<file path="src/rtl/pattern_pkg.sv">
// Shared types for the pattern RAM arbiter: FSM state encoding and default RAM geometry.
package pattern_pkg;

    typedef enum logic [1:0] {
        IDLE = 2'd0,
        HWR  = 2'd1,
        HRD  = 2'd2,
        PAT  = 2'd3
    } ram_arb_state_t;

    localparam int RAM_ADDR_BITS_DEF = 8;

endpackage

</file>
<file path="src/rtl/pattern_ram_arbiter.sv">
// Single-port pattern RAM arbiter: pattern_gen owns the RAM while active, the host gets it otherwise.
// Latency: write ack 1 cycle after req, read ack RAM_RD_LATENCY+1 cycles after req.
// Backpressure: host_req is stalled during PAT; an in-flight read is aborted and re-issued afterwards.
module pattern_ram_arbiter
    import pattern_pkg::*;
#(
    parameter int RAM_ADDR_BITS  = RAM_ADDR_BITS_DEF,
    parameter int RAM_RD_LATENCY = 1,
    parameter int STALL_CNT_BITS = 16
) (
    input  logic                      clk,
    input  logic                      rst,
    input  logic                      host_req,
    input  logic                      host_we,
    input  logic [RAM_ADDR_BITS-1:0]  host_addr,
    input  logic [7:0]                host_wdata,
    output logic                      host_ack,
    output logic [7:0]                host_rdata,
    input  logic                      pat_active,
    input  logic [RAM_ADDR_BITS-1:0]  pat_addr,
    output logic [7:0]                pat_rdata,
    output logic [RAM_ADDR_BITS-1:0]  ram_addr,
    output logic                      ram_we,
    output logic [7:0]                ram_wdata,
    input  logic [7:0]                ram_rdata,
    output logic                      pat_owner,
    output logic [STALL_CNT_BITS-1:0] host_stall_cnt,
    input  logic                      host_stall_clr
);

    ram_arb_state_t state, state_nxt;
    logic [1:0]     lat_cnt;
    logic           rd_done;
    logic           rd_ack_q;
    logic           ack_q;
    logic           host_go;

    // A request is only taken when no ack is showing now or was shown last cycle,
    // so a host still holding req while it observes its ack is not served twice.
    assign host_go   = host_req & ~host_ack & ~ack_q;
    assign host_ack  = (state == HWR) | rd_ack_q;
    assign pat_owner = (state == PAT);
    assign pat_rdata = ram_rdata;

    always_ff @(posedge clk or posedge rst) begin
        if (rst) begin
            state      <= IDLE;
            lat_cnt    <= 2'd0;
            rd_ack_q   <= 1'b0;
            ack_q      <= 1'b0;
            host_rdata <= 8'h00;
        end else begin
            state    <= state_nxt;
            ack_q    <= host_ack;
            rd_ack_q <= rd_done;
            if (rd_done)
                host_rdata <= ram_rdata;
            // The IDLE cycle already presents the read address, so one cycle of latency is spent there.
            if (state == IDLE && state_nxt == HRD)
                lat_cnt <= 2'(RAM_RD_LATENCY - 1);
            else if (state == HRD && lat_cnt != 2'd0)
                lat_cnt <= lat_cnt - 2'd1;
        end
    end

    always_ff @(posedge clk or posedge rst) begin
        if (rst)
            host_stall_cnt <= '0;
        else if (host_stall_clr)
            host_stall_cnt <= '0;
        else if (host_req && !host_ack && host_stall_cnt != '1)
            host_stall_cnt <= host_stall_cnt + 1'b1;
    end

    always_comb begin
        state_nxt = state;
        rd_done   = 1'b0;
        ram_addr  = '0;
        ram_we    = 1'b0;
        ram_wdata = 8'h00;
        case (state)
            IDLE: begin
                if (pat_active) begin
                    state_nxt = PAT;
                end else if (host_go) begin
                    state_nxt = host_we ? HWR : HRD;
                    ram_addr  = host_addr;
                end
            end
            HWR: begin
                ram_addr  = host_addr;
                ram_we    = 1'b1;
                ram_wdata = host_wdata;
                state_nxt = pat_active ? PAT : IDLE;
            end
            HRD: begin
                ram_addr = host_addr;
                if (pat_active) begin
                    state_nxt = PAT;
                end else if (lat_cnt == 2'd0) begin
                    rd_done   = 1'b1;
                    state_nxt = IDLE;
                end
            end
            PAT: begin
                ram_addr = pat_addr;
                if (!pat_active)
                    state_nxt = IDLE;
            end
            default: state_nxt = IDLE;
        endcase
    end

endmodule

</file>
<file path="config.mk">
export PLATFORM = ihp-sg13g2
export DESIGN_NAME = pattern_ram_arbiter
export DESIGN_NICKNAME = d
export VERILOG_FILES = /design/src/rtl/pattern_pkg.sv /design/src/rtl/pattern_ram_arbiter.sv
export SDC_FILE = /design/constraint.sdc
export NUM_CORES = 1
export LEC_CHECK = 0
export ABC_AREA = 0
export BUFFER_PORTS_ARGS = -buffer_cell sg13g2_buf_2
export CORE_ASPECT_RATIO = 0.7
export CORE_MARGIN = 20
export CORE_UTILIZATION = 48
export DETAILED_ROUTE_END_ITERATION = 10
export PLACE_DENSITY = 0.85
export SETUP_SLACK_MARGIN = 0.2
export SYNTH_ARGS = -nofsm -noshare
export SYNTH_HDL_FRONTEND = slang
export SYNTH_SLANG_ARGS = --single-unit
export TNS_END_PERCENT = 30
</file>
<file path="constraint.sdc">
create_clock -name clk -period 1.6 [get_ports clk]
set_clock_uncertainty 0.1 [all_clocks]
set_input_delay 0.16 -clock clk [delete_from_list [all_inputs] [get_ports clk]]
set_output_delay 0.16 -clock clk [all_outputs]
set_load 0.01 [all_outputs]
</file>
# --- Word-level counts from Yosys, hierarchy flattened ---
# Cells that the tools add are included.
op_classes:
  n_addsub: 2
  order_cmp: 0
  bitwise: 5
  eq_ne: 5
  multipliers: 0
  n_reduce_logical: 11
  n_div: 0
  mux: 20
  shifts: 0
op_table:
  columns: ["op", "count"]
  rows:
  - ["$mux W16", 2]
  - ["$mux W8", 3]
  - ["$pmux W8 S3", 1]
  - ["$mux W2", 9]
  - ["$add A16 B1 Y16 const B", 1]
  - ["$ne A16 B16 Y1 const B", 1]
  - ["$pmux W2 S4", 1]
  - ["$eq A2 B2 Y1 const B", 3]
  - ["$reduce_bool A2 Y1", 3]
  - ["$logic_and A1 B1 Y1", 4]
  - ["$logic_not A2 Y1", 2]
  - ["$mux W1", 4]
  - ["$and A1 B1 Y1", 2]
  - ["$eq A2 B1 Y1 const B", 1]
  - ["$not A1 Y1", 2]
  - ["$reduce_or A2 Y1", 1]
  - ["$sub A2 B1 Y2 const B", 1]
  - ["$logic_not A1 Y1", 1]
  - ["$or A1 B1 Y1", 1]
totals:
  regBits: 30
  word_cells: 49
  rom_bits: 0
  latchBits: 0
  n_memories: 0
  in_bits: 38
  mem_bits_rw: 0

# --- Logic depth before layout (Yosys ltp) ---
# Gate-level depths: netlist (run 1).
logic_depth:
  word_depth: 11
  mapped_depth: 6
  mapped_depth_nobuf: 5

# --- Least setup slack after synthesis (run 1) ---
# OpenSTA, ideal clock, no wires.
synth_timing:
  path_type: "reg-to-reg"
  start: "reg host_stall_cnt[5]"
  end: "reg host_stall_cnt[9]"
  t_arrival_ns: 0.999
  stages_incl_launch_ff: 5
  setup_ns: 0.122
  slack_ns: 0.379
  path_cell_list: "dfrbpq_1 > and4_2 > nand4_1 > nor4_1 > mux2_1"
synth_between:
  elab_chain_len: 3
  word_cells_on_any_way: 6
  classes_between: "add/sub (1); eq/ne (1); mux (2); reduce/logical (2)"
synth_lines:
  columns: ["element", "line", "text"]
  rows:
  - ["from (decl)", "pattern_ram_arbiter.sv:27", "output logic [STALL_CNT_BITS-1:0] host_stall_cnt,"]
  - ["from (signal assigned)", "pattern_ram_arbiter.sv:72", "host_stall_cnt <= host_stall_cnt + 1'b1;"]
  - ["$add A16 B1 Y16 / $ne A16 B16 Y1 (equally long branches)", "pattern_ram_arbiter.sv:72, pattern_ram_arbiter.sv:71", null]
  - ["$mux W16 / $logic_and A1 B1 Y1 (equally long branches)", "pattern_ram_arbiter.sv:71", "else if (host_req && !host_ack && host_stall_cnt != '1)"]
  - ["$mux W16 / $reduce_bool A2 Y1 (equally long branches)", null, null]
# Several ways; a longest one is shown, not always the timed one. The select of a mux whose other input is x is not followed.
# A chain may end at the register's enable or synchronous reset.

# --- Final worst setup path (run 1) ---
layout_timing:
  start: "reg rd_ack_q"
  end: "out ram_addr[7]"
layout_between:
  elab_chain_len: 7
layout_lines:
  columns: ["element", "line", "text"]
  rows:
  - ["from (decl)", "pattern_ram_arbiter.sv:34", "logic rd_ack_q;"]
  - ["from (signal assigned)", "pattern_ram_arbiter.sv:55", "rd_ack_q <= rd_done;"]
  - ["$or A1 B1 Y1", "pattern_ram_arbiter.sv:41", "assign host_ack = (state == HWR) | rd_ack_q;"]
  - ["$not A1 Y1", "pattern_ram_arbiter.sv:40", "assign host_go = host_req & ~host_ack & ~ack_q;"]
  - ["$and A1 B1 Y1 (2 in series)", "pattern_ram_arbiter.sv:40", null]
  - ["$mux W8", "pattern_ram_arbiter.sv:85", "end else if (host_go) begin"]
  - ["$mux W8", "pattern_ram_arbiter.sv:83", "if (pat_active) begin"]
  - ["$pmux W8 S3", "pattern_ram_arbiter.sv:81", "case (state)"]
  - ["to (decl)", "pattern_ram_arbiter.sv:22", "output logic [RAM_ADDR_BITS-1:0] ram_addr,"]
# No other way between the ends.

==> results.md, run 1 <==
- Die area: between 0.01 and 0.015 mm2
- Final Hold Viols: 0
- Clock-pin slew on the worst setup and hold paths: 40 ps
- CP required: 1340 ps
- Number of input and output port buffers inserted: 88
- Final-layout setup total negative slack: 0 ps
- Power per cell area: 428 mW/mm2
- Top-level I/O count: 89
- Highest net fanout along the worst path: 8
- Max-slew violations: 0
- Post-detailed-route wirelength per cell: 24.9 um
- Worst setup timing slack at the placement stage: 275 ps
- Synthesis-to-finish area growth: 32.7%
- Clock tree root buffer cell: sg13g2_buf_4
- Number of nets with antenna violations after routing: 0
- Number of synthesized register bits: 30
- Number of max-fanout violations in the final report: 0
- Complex-gate fraction of the synthesized area: 0.0902
- Final period util: 0.845
- Vias in the first global route: 1724
- Cell area after synthesis: 0.00306 mm2
- Buffer depth of the longest clock path: 2
- Standard-cell row count: 16
- Critical path class: flop to primary output
- Run status: finished clean
- Slowest stage cell on the critical path: sg13g2_dfrbpq_1
- Number of warnings reported in the yosys synthesis log: 1
- Arrival time of data at the critical path endpoint: 1090 ps
- Critical Path Max Stage Delay: 200 ps
- Taps Inserted: 0
- CTS H-tree lvls: 3
- Leading cell type in the layout, fill and taps excluded: sg13g2_buf_2
- TritonCTS clock tree: done
- Global placement routability congestion: 0.607
- Die Height: 107 um
- Ratio of cells with drive above 1 in the final layout: 0.359
- Unrepaired setup endpoints after global routing: yes
- Hold Startpoint: host_stall_clr
- Detailed router's first-iteration violation count: 39
- Final net count: 336
- Dominant synthesized flop cell: sg13g2_dfrbpq_1
- Wire length of the first global-routing pass: 11200 um
- Total power draw: ~1.7 mW
- Mapped Nets: 234
- P_leak: 134 nW
- Launching element type of the critical path: flop
- Timing startpoint of the critical path: rd_ack_q
- Detailed Place HPWL: 5990 um
- Fillers: approximately 270
- Antenna Cells: 0
- Start of the worst register-to-register path: host_stall_cnt[4]
- Max transition margin: 0.877
- Top achievable clock speed: 740 MHz
- Area of the multi-input gates: 0.00141 mm2
- Instance area at placement: 0.00385 mm2
- Number of detailed-route iterations in the first pass: 4
- Die extent in x: 135 um
- Antenna violations before repair: 0
- Clock sink count: 30
- Unique cell type count in the Yosys netlist: 25
- Hold crit path type: input pin to flop
- Register area share after synthesis: 0.481
- Worst-case vdd ir drop: about 0.0025 V
- Non-Filler Cell Area, Final: 0.00406 mm2
- Initial Utilization: 0.532
- Global router's overall resource usage: 0.0740
- Instance count of the mapped netlist: ~200
- Routed via count divided by cell count: about 5.6
- Setup crit end kind: primary output
- Vias after detailed routing: about 1700
- Main combinational cell family by area after synthesis: simple AND/OR/NAND/NOR gates
- Transition time at the pin with the least slew margin: 308 ps
- Flip-flop and latch area: 0.00147 mm2
- Clock buffer count from CTS: 9
- Setup Viol. Count Final: 0
- Total length of routed wires: 7430 um
- Time the final worst path needs with I/O delays and setup: 1350 ps
- Post-route DRC violation count: 0
- Avg Cell Area, Syn: 15.6 um2
- Aggregate global routing overflow: 0
- Post-synthesis xor/xnor area fraction: 0
- Max-cap violations: 0
- Top library cells by usage in the layout, fill and taps aside: 89 x sg13g2_buf_2, 29 x sg13g2_dfrbpq_1, 20 x sg13g2_inv_1
- Multiplexer fraction of the synthesized cell area: 0.0772
- Basic-gate share of the synthesized area counting and, or, nand and nor cells: 0.287
- Maximum number of pins on one net before global-route repair: 9
- Crit path setup slack, layout: 249 ps
- Area of the core: 0.00575 mm2
- Critical path cell sequence: nand2b_1 -> nor4_2 -> a21oi_2 -> buf_4 -> o21ai_1 -> buf_2
- Clock Latency Late Sink: between 200 and 250 ps
-- final timing paths --
check / slack [ps] / endpoint / cells after the start
max in group asynchronous: 890 / host_stall_cnt[13] / 3
min: 20 / host_stall_cnt[0] / 2
max reg2reg: 260 / host_stall_cnt[9] / 4
max: 250 / ram_addr[7] / 6
min in group asynchronous: 210 / host_rdata[1] / 2
min reg2reg: 210 / lat_cnt[1] / 2
-- critical path: cells and delay by family (launching register included) --
family	cells	cell delay [ps]
AO/OA/AOI/OAI	2	180
buffers and inverters	2	220
AND/OR/NAND/NOR	2	270
flip-flops	1	200
-- sequential cells by signal, summed over array words and instances (netlist names) --
signal,cells
state,2
ack_q,1
host_rdata,8
rd_ack_q,1
lat_cnt,2
host_stall_cnt,16
-- metal layers --
metal / wire (um) / up-vias / global-route usage / share of wire
Metal1: - / 895 / - / -
Metal5: 0 / - / 0 / 0
Metal2: 3530 / 745 / 0.168 / 0.48
Metal3: 3790 / 31 / 0.132 / 0.51
Metal4: 110 / 0 / 0 / 0.015
-- logic make-up (layout without fill, tap and decap cells) --
group / Yosys count / in the layout
buffers and inverters: 32 / 134
AOI/OAI and AO/OA: 28 / 28
and+or+nand+nor: 93 / 93
DFF: 30 / 30
muxes: 13 / 13
-- through the flow --
stage / std cells / hold slack [ps] / util
after floorplan: 196 / 141 / -
after global placement: 283 / 189 / 0.670
after detailed placement: 283 / 201 / 0.670
after CTS: 296 / 12.1 / 0.702
after global routing: 298 / 2.05 / 0.706
final: 298 / 19.5 / 0.706
-- cell usage after synthesis (8+ instances only) --
| cell | instances | area [um2] |
|---|---|---|
| sg13g2_dfrbpq_1 | 30 | 1470 |
| sg13g2_inv_1 | 19 | 103 |
| sg13g2_and2_1 | 13 | 118 |
| sg13g2_buf_1 | 13 | 94.3 |
| sg13g2_mux2_1 | 13 | 236 |
| sg13g2_nand2_1 | 13 | 94.3 |
| sg13g2_nor3_1 | 13 | 118 |
| sg13g2_o21ai_1 | 12 | 109 |
| sg13g2_a21oi_1 | 11 | 99.8 |
| sg13g2_nand3_1 | 10 | 90.7 |
| sg13g2_nor2_1 | 9 | 65.3 |
| sg13g2_nor2b_1 | 8 | 72.6 |
-- cell type report --
type	instances	share of cell area
Clock buffer	9	0.0322
Clock inverter	2	0.00268
Inverter	19	0.0259
Multi-Input combinational cell	134	0.347
Sequential cell	30	0.363
Timing Repair Buffer	104	0.230
-- repair_timing --
action	CTS	global route
pin swaps	1	4
resized for setup	2	2
endpoints found under the setup margin	8	14
hold buffers	1	0
setup buffers	1	2
hold endpoints to repair	1	0
-- power by group --
part / switching, mW / total [mW] / internal [mW]
combinational: 0.113 / 0.237 / 0.124
sequential: 0.0246 / 1.11 / 1.09
clock: 0.177 / 0.386 / 0.209
Note: power is estimated with default switching activity, not from simulation.
==> run 2: changes to the inputs <==
clock period = 1.3 ns   (was 1.6 ns; I/O delays follow)
==> results.md, run 2 (synthesis results as in run 1) <==
- Synthesis-to-finish area growth: 54.9%
- Final-layout setup total negative slack: -658 ps
- Arrival time of data at the critical path endpoint: 1380 ps
- Antenna Cells: 0
- Fin util: 0.824
- Global router's overall resource usage: 0.0889
- Min-Delay Path Depth: 2
- Top library cells by usage in the layout, fill and taps aside: 94 x sg13g2_buf_2, 44 x sg13g2_buf_1, 20 x sg13g2_inv_1, 20 x sg13g2_dfrbpq_1
- P_leak: 108 nW
- Run status: complete, but fails checks
- Max-cap violations: 0
- Ratio of cells with drive above 1 in the final layout: 0.406
- Sw frac: 0.198
- Total length of routed wires: between 9000 and 10000 um
- Clock Latency Late Sink: 220 ps
- Share of power burned in the clock network: 0.241
- Number of nets with antenna violations after routing: 0
- Standard-cell row count: 16
- TritonCTS clock tree: done
- Post-detailed-route wirelength per cell: 28.5 um
- Vias after detailed routing: about 2100
- Top achievable clock speed: 731 MHz
- Largest registers: host_stall_cnt: 16 flops, host_rdata: 8 flops
- Final period util: 1.05
- CTS H-tree lvls: 3
- Area of the core: roughly 0.0057 mm2
- Detailed Place HPWL: between 6000 and 7000 um
- Global placement routability congestion: 0.608
- Violated checks: setup timing
- Crit path setup slack, layout: -68.3 ps
- Power share of the sequential group: 0.596
- Worst-case vdd ir drop: 0.00435 V
- Worst reg-to-reg setup slack: -70 ps
- Number of max-fanout violations in the final report: 0
- Part of the total power dissipated in combinational logic: 0.163
- Highest net fanout along the worst path: 2
- Time the final worst path needs with I/O delays and setup: 1370 ps
- Taps Inserted: 0
- Timing startpoint of the critical path: rd_ack_q
- Start of the worst register-to-register path: rd_ack_q
- Max transition margin: 0.889
- Die extent in x: 135 um
- End point of the worst hold path: host_rdata[0]
- Final net count: 380
- Post-route DRC violation count: 0
- Max-slew violations: 0
- Hold crit path type: input pin to flop
- Register ranked first by flip-flop count: host_stall_cnt
- Die Height: between 100 and 150 um
- Top-level I/O count: 89
- Setup crit end kind: flop
- Clock buffer count from CTS: 9
- Unrepaired setup endpoints after global routing: yes
- Leading cell type in the layout, fill and taps excluded: sg13g2_buf_2
- Critical path class: flop to flop
- Die area: 0.0145 mm2
- Max reg flops: 16
- Destination of the worst register-to-register timing path: state[0]
- Setup Viol. Count Final: 14
- Cell Int Power: between 1.5 and 2 mW
- NetSw: 0.455 mW
- Number of input and output port buffers inserted: between 80 and 90
- Power per cell area: between 400 and 500 mW/mm2
- Number of detailed-route iterations in the first pass: 4
- Clock-pin slew on the worst setup and hold paths: 40 ps
- Maximum number of pins on one net before global-route repair: 9
- Antenna violations before repair: 0
- Wire length of the first global-routing pass: 13900 um
- Initial Utilization: 0.532
- Clock tree root buffer cell: sg13g2_buf_4
- Hold Startpoint: ram_rdata[0]
- Detailed router's first-iteration violation count: between 90 and 100
- Clock sink count: 30
- Launching element type of the critical path: flop
- Vias in the first global route: 2023
- Depth of the most critical reg-to-reg path: 12
- Routed via count divided by cell count: 6.03
- CP required: 1310 ps
- Final Hold Viols: 0
- Transition time at the pin with the least slew margin: 278 ps
- Buffer depth of the longest clock path: 2
- Aggregate global routing overflow: 0
## run 2: cell types whose count changed in the layout (fill, tap and decap cells not counted), moves of 4 or more
cell	previous run	this run
sg13g2_buf_1	13	44
sg13g2_dfrbpq_1	29	20
sg13g2_dfrbpq_2	1	10
sg13g2_dlygate4sd3_1	1	8
sg13g2_buf_8	0	6
sg13g2_nor3_1	13	7
sg13g2_nor3_2	0	6
sg13g2_buf_2	89	94
sg13g2_nor4_1	4	0
sg13g2_nor4_2	2	6
## run 2: cell type report
| cell class | instances | area, um2 |
|---|---|---|
| clock inverters | 2 | 10.9 |
| multi-input cells | 134 | 1510 |
| fillers | 196 | 1010 |
| flip-flops and latches | 30 | 1490 |
| inverters | 19 | 105 |
| clock buffers | 14 | 167 |
| repair buffers | 148 | 1450 |
## run 2: metal layers
layer	wire, um	GRT usage	vias to the layer above	share of wire
Metal5	67	0	-	0.0068
Metal3	4780	0.153	96	0.48
Metal4	575	0.00538	8	0.058
Metal1	-	-	993	-
Metal2	4470	0.204	995	0.45
## run 2: power groups by stage
stage          combinational (mW)  sequential, mW  clock, mW
6_report                    0.375            1.37      0.553
5_1_grt                     0.401            1.38      0.601
4_1_cts                     0.343            1.37      0.555
3_5_place_dp                0.301            1.38          0
3_3_place_gp                0.291            1.37          0
2_1_floorplan               0.118            1.39          0
## run 2: critical path, stage by stage, from the launching register on
cell and delay (ps):
sg13g2_dfrbpq_2 190, sg13g2_nand2b_2 110, sg13g2_nor4_2 110, sg13g2_buf_1 100, sg13g2_buf_1 70, sg13g2_buf_1 70
sg13g2_buf_1 70, sg13g2_buf_1 70, sg13g2_buf_1 70, sg13g2_buf_2 70, sg13g2_buf_1 70, sg13g2_buf_1 60
sg13g2_a21o_1 90
## run 2: through the flow
stage	hold WS [ps]	cell area [um2]	setup slack, ps	power (mW)	instances
after floorplan	111	3070	126	1.51	196
after global placement	174	3960	77.3	1.67	297
after detailed placement	181	3960	13.6	1.68	297
after CTS	2.12	4500	-26.1	2.27	333
after global routing	3.86	4740	-161	2.38	347
final	17.2	4740	-68.3	2.30	347
## run 2: timing repair
item / 4_1_cts / 5_1_grt
hold endpoints to repair: 6 / 2
hold buffers: 6 / 2
resized for setup: 26 / 18
setup buffers: 14 / 12
setup endpoints to repair: 41 / 45
pin swaps: 24 / 15
## run 2: how the worst max path moves through the flow
stage	end	slack (ps)
floorplan	host_stall_cnt[9]	130
global placement	host_stall_cnt[9]	80
detailed placement	host_stall_cnt[9]	10
CTS	ram_addr[3]	-30
global route	ram_addr[4]	-160
finish	state[0]	-70
==> run 3: changes to the inputs <==
REMOVE_ABC_BUFFERS = 1   (was not set)
==> results.md, run 3 (synthesis results as in run 1) <==
- Launching element type of the critical path: flop
- Taps Inserted: 0
- Vias in the first global route: 1927
- Hold crit path type: input pin to flop
- Top-level I/O count: 89
- Transition time at the pin with the least slew margin: between 200 and 300 ps
- Area of the core: 0.00575 mm2
- Initial Utilization: 0.532
- Detailed Place HPWL: 6260 um
- Top library cells by usage in the layout, fill and taps aside: 96 x sg13g2_buf_2, 30 x sg13g2_buf_1, 26 x sg13g2_dfrbpq_1, 20 x sg13g2_inv_1
- Non-Filler Cell Area, Final: 0.00479 mm2
- Post-route DRC violation count: 0
- Buffer depth of the longest clock path: 2
- Arrival time of data at the critical path endpoint: ~1400 ps
- Antenna Cells: 0
- Maximum number of pins on one net before global-route repair: 9
- Global-route layer with the greatest usage: Metal2
- Metal4 layer usage reported by global route: 0
- Global placement routability congestion: between 0.6 and 0.7
- Fin util: 0.833
- Run status: complete, but fails checks
- Leading cell type in the layout, fill and taps excluded: sg13g2_buf_2
- Top achievable clock speed: about 700 MHz
- Synthesis-to-finish area growth: 56.7%
- Instance area at placement: 0.00397 mm2
- Clock-pin slew on the worst setup and hold paths: 40 ps
- Violated checks: setup timing
- Max-slew violations: 0
- Antenna violations before repair: 0
- Metal2 GRT Util: 0.188
- Final worst hold slack: around 25 ps
- Routed via count divided by cell count: 6.16
- Max-cap violations: 0
- Die extent in x: 135 um
- Die area: 0.0145 mm2
- Vias after detailed routing: 2102
- CTS H-tree lvls: 3
- Metal3 usage: 0.145
- Die Height: 107 um
- Global router's overall resource usage: 0.0820
- Largest registers: host_stall_cnt: 16 flops, host_rdata: 8 flops
- Critical path class: flop to flop
- Standard-cell row count: 16
- Aggregate global routing overflow: 0
- Post-detailed-route wirelength per cell: 31.6 um
- Ratio of cells with drive above 1 in the final layout: 0.431
- Total length of routed wires: 10800 um
- Setup crit end kind: flop
- Highest net fanout along the worst path: 2
- Unrepaired setup endpoints after global routing: yes
- Final Hold Viols: 0
- Worst-case vdd ir drop: 0.00725 V
- Max reg flops: 16
- Crit path setup slack, layout: -139 ps
- P_leak: roughly 110 nW
- Number of detailed-route iterations in the first pass: 4
- Clock sink count: 30
- Setup Viol. Count Final: 9
- Number of nets with antenna violations after routing: 0
- Number of max-fanout violations in the final report: 0
- Wire length of the first global-routing pass: 12700 um
- Clock buffer count from CTS: 9
- Clock Latency Late Sink: 220 ps
- Final net count: ~380
- Number of input and output port buffers inserted: 88
- Time the final worst path needs with I/O delays and setup: 1440 ps
- Power per cell area: between 400 and 500 mW/mm2
- Register ranked first by flip-flop count: host_stall_cnt
- Clock tree root buffer cell: sg13g2_buf_4
- CP required: 1300 ps
- Worst setup timing slack at the placement stage: -32.1 ps
- Final-layout setup total negative slack: -635 ps
- Detailed router's first-iteration violation count: around 270
- Max transition margin: 0.896
- Final period util: 1.11
- TritonCTS clock tree: done
[run 3: stage by stage]
step,std cells,total power [mW]
after floorplan,183,1.49
after global placement,298,1.67
after detailed placement,298,1.68
after CTS,333,2.20
after global routing,341,2.34
final,341,2.28
[run 3: final cells by class]
cell class | count | area [um2]
clock inverter | 2 | 10.9
fill | 191 | 958
inverter | 19 | 109
sequential | 30 | 1480
clock buffer | 9 | 131
timing repair buffer | 147 | 1530
multi-input combinational | 134 | 1540
[run 3: where the power goes]
part           internal, mW  switching [mW]
clock network         0.258           0.247
registers              1.34          0.0393
logic                 0.213           0.187
[run 3: worst max-delay path, cell delays in order, from the launching register on]
cell and delay (ps):
sg13g2_dfrbpq_2 190, sg13g2_nand2b_2 120, sg13g2_nor4_2 150, sg13g2_buf_1 110, sg13g2_buf_1 80, sg13g2_buf_2 80
sg13g2_buf_2 70, sg13g2_buf_2 70, sg13g2_buf_2 60, sg13g2_buf_2 70, sg13g2_buf_2 70, sg13g2_buf_1 60
sg13g2_a21o_1 100
[run 3: per-layer routing]
layer,up-vias,routed length (um)
Metal5,-,14
Metal4,2,725
Metal1,983,-
Metal3,114,5110
Metal2,1003,4930
[run 3: worst paths after layout]
kind	endpoint	depth (start not counted)	from	slack, ps
min	host_stall_cnt[0]	2	host_stall_clr	20
min reg2reg	host_stall_cnt[5]	1	host_stall_cnt[5]	230
max reg2reg	state[0]	12	rd_ack_q	-140
min in group asynchronous	state[1]	2	rst	170
max	state[0]	12	rd_ack_q	-140
max in group asynchronous	host_stall_cnt[5]	3	rst	600
[run 3: repair_timing]
action | CTS | global route
endpoints found under the setup margin | 42 | 38
hold buffers | 7 | 2
setup buffers | 17 | 6
gates resized for setup | 33 | 23
pin swaps | 35 | 18
endpoints found under the hold margin | 7 | 2
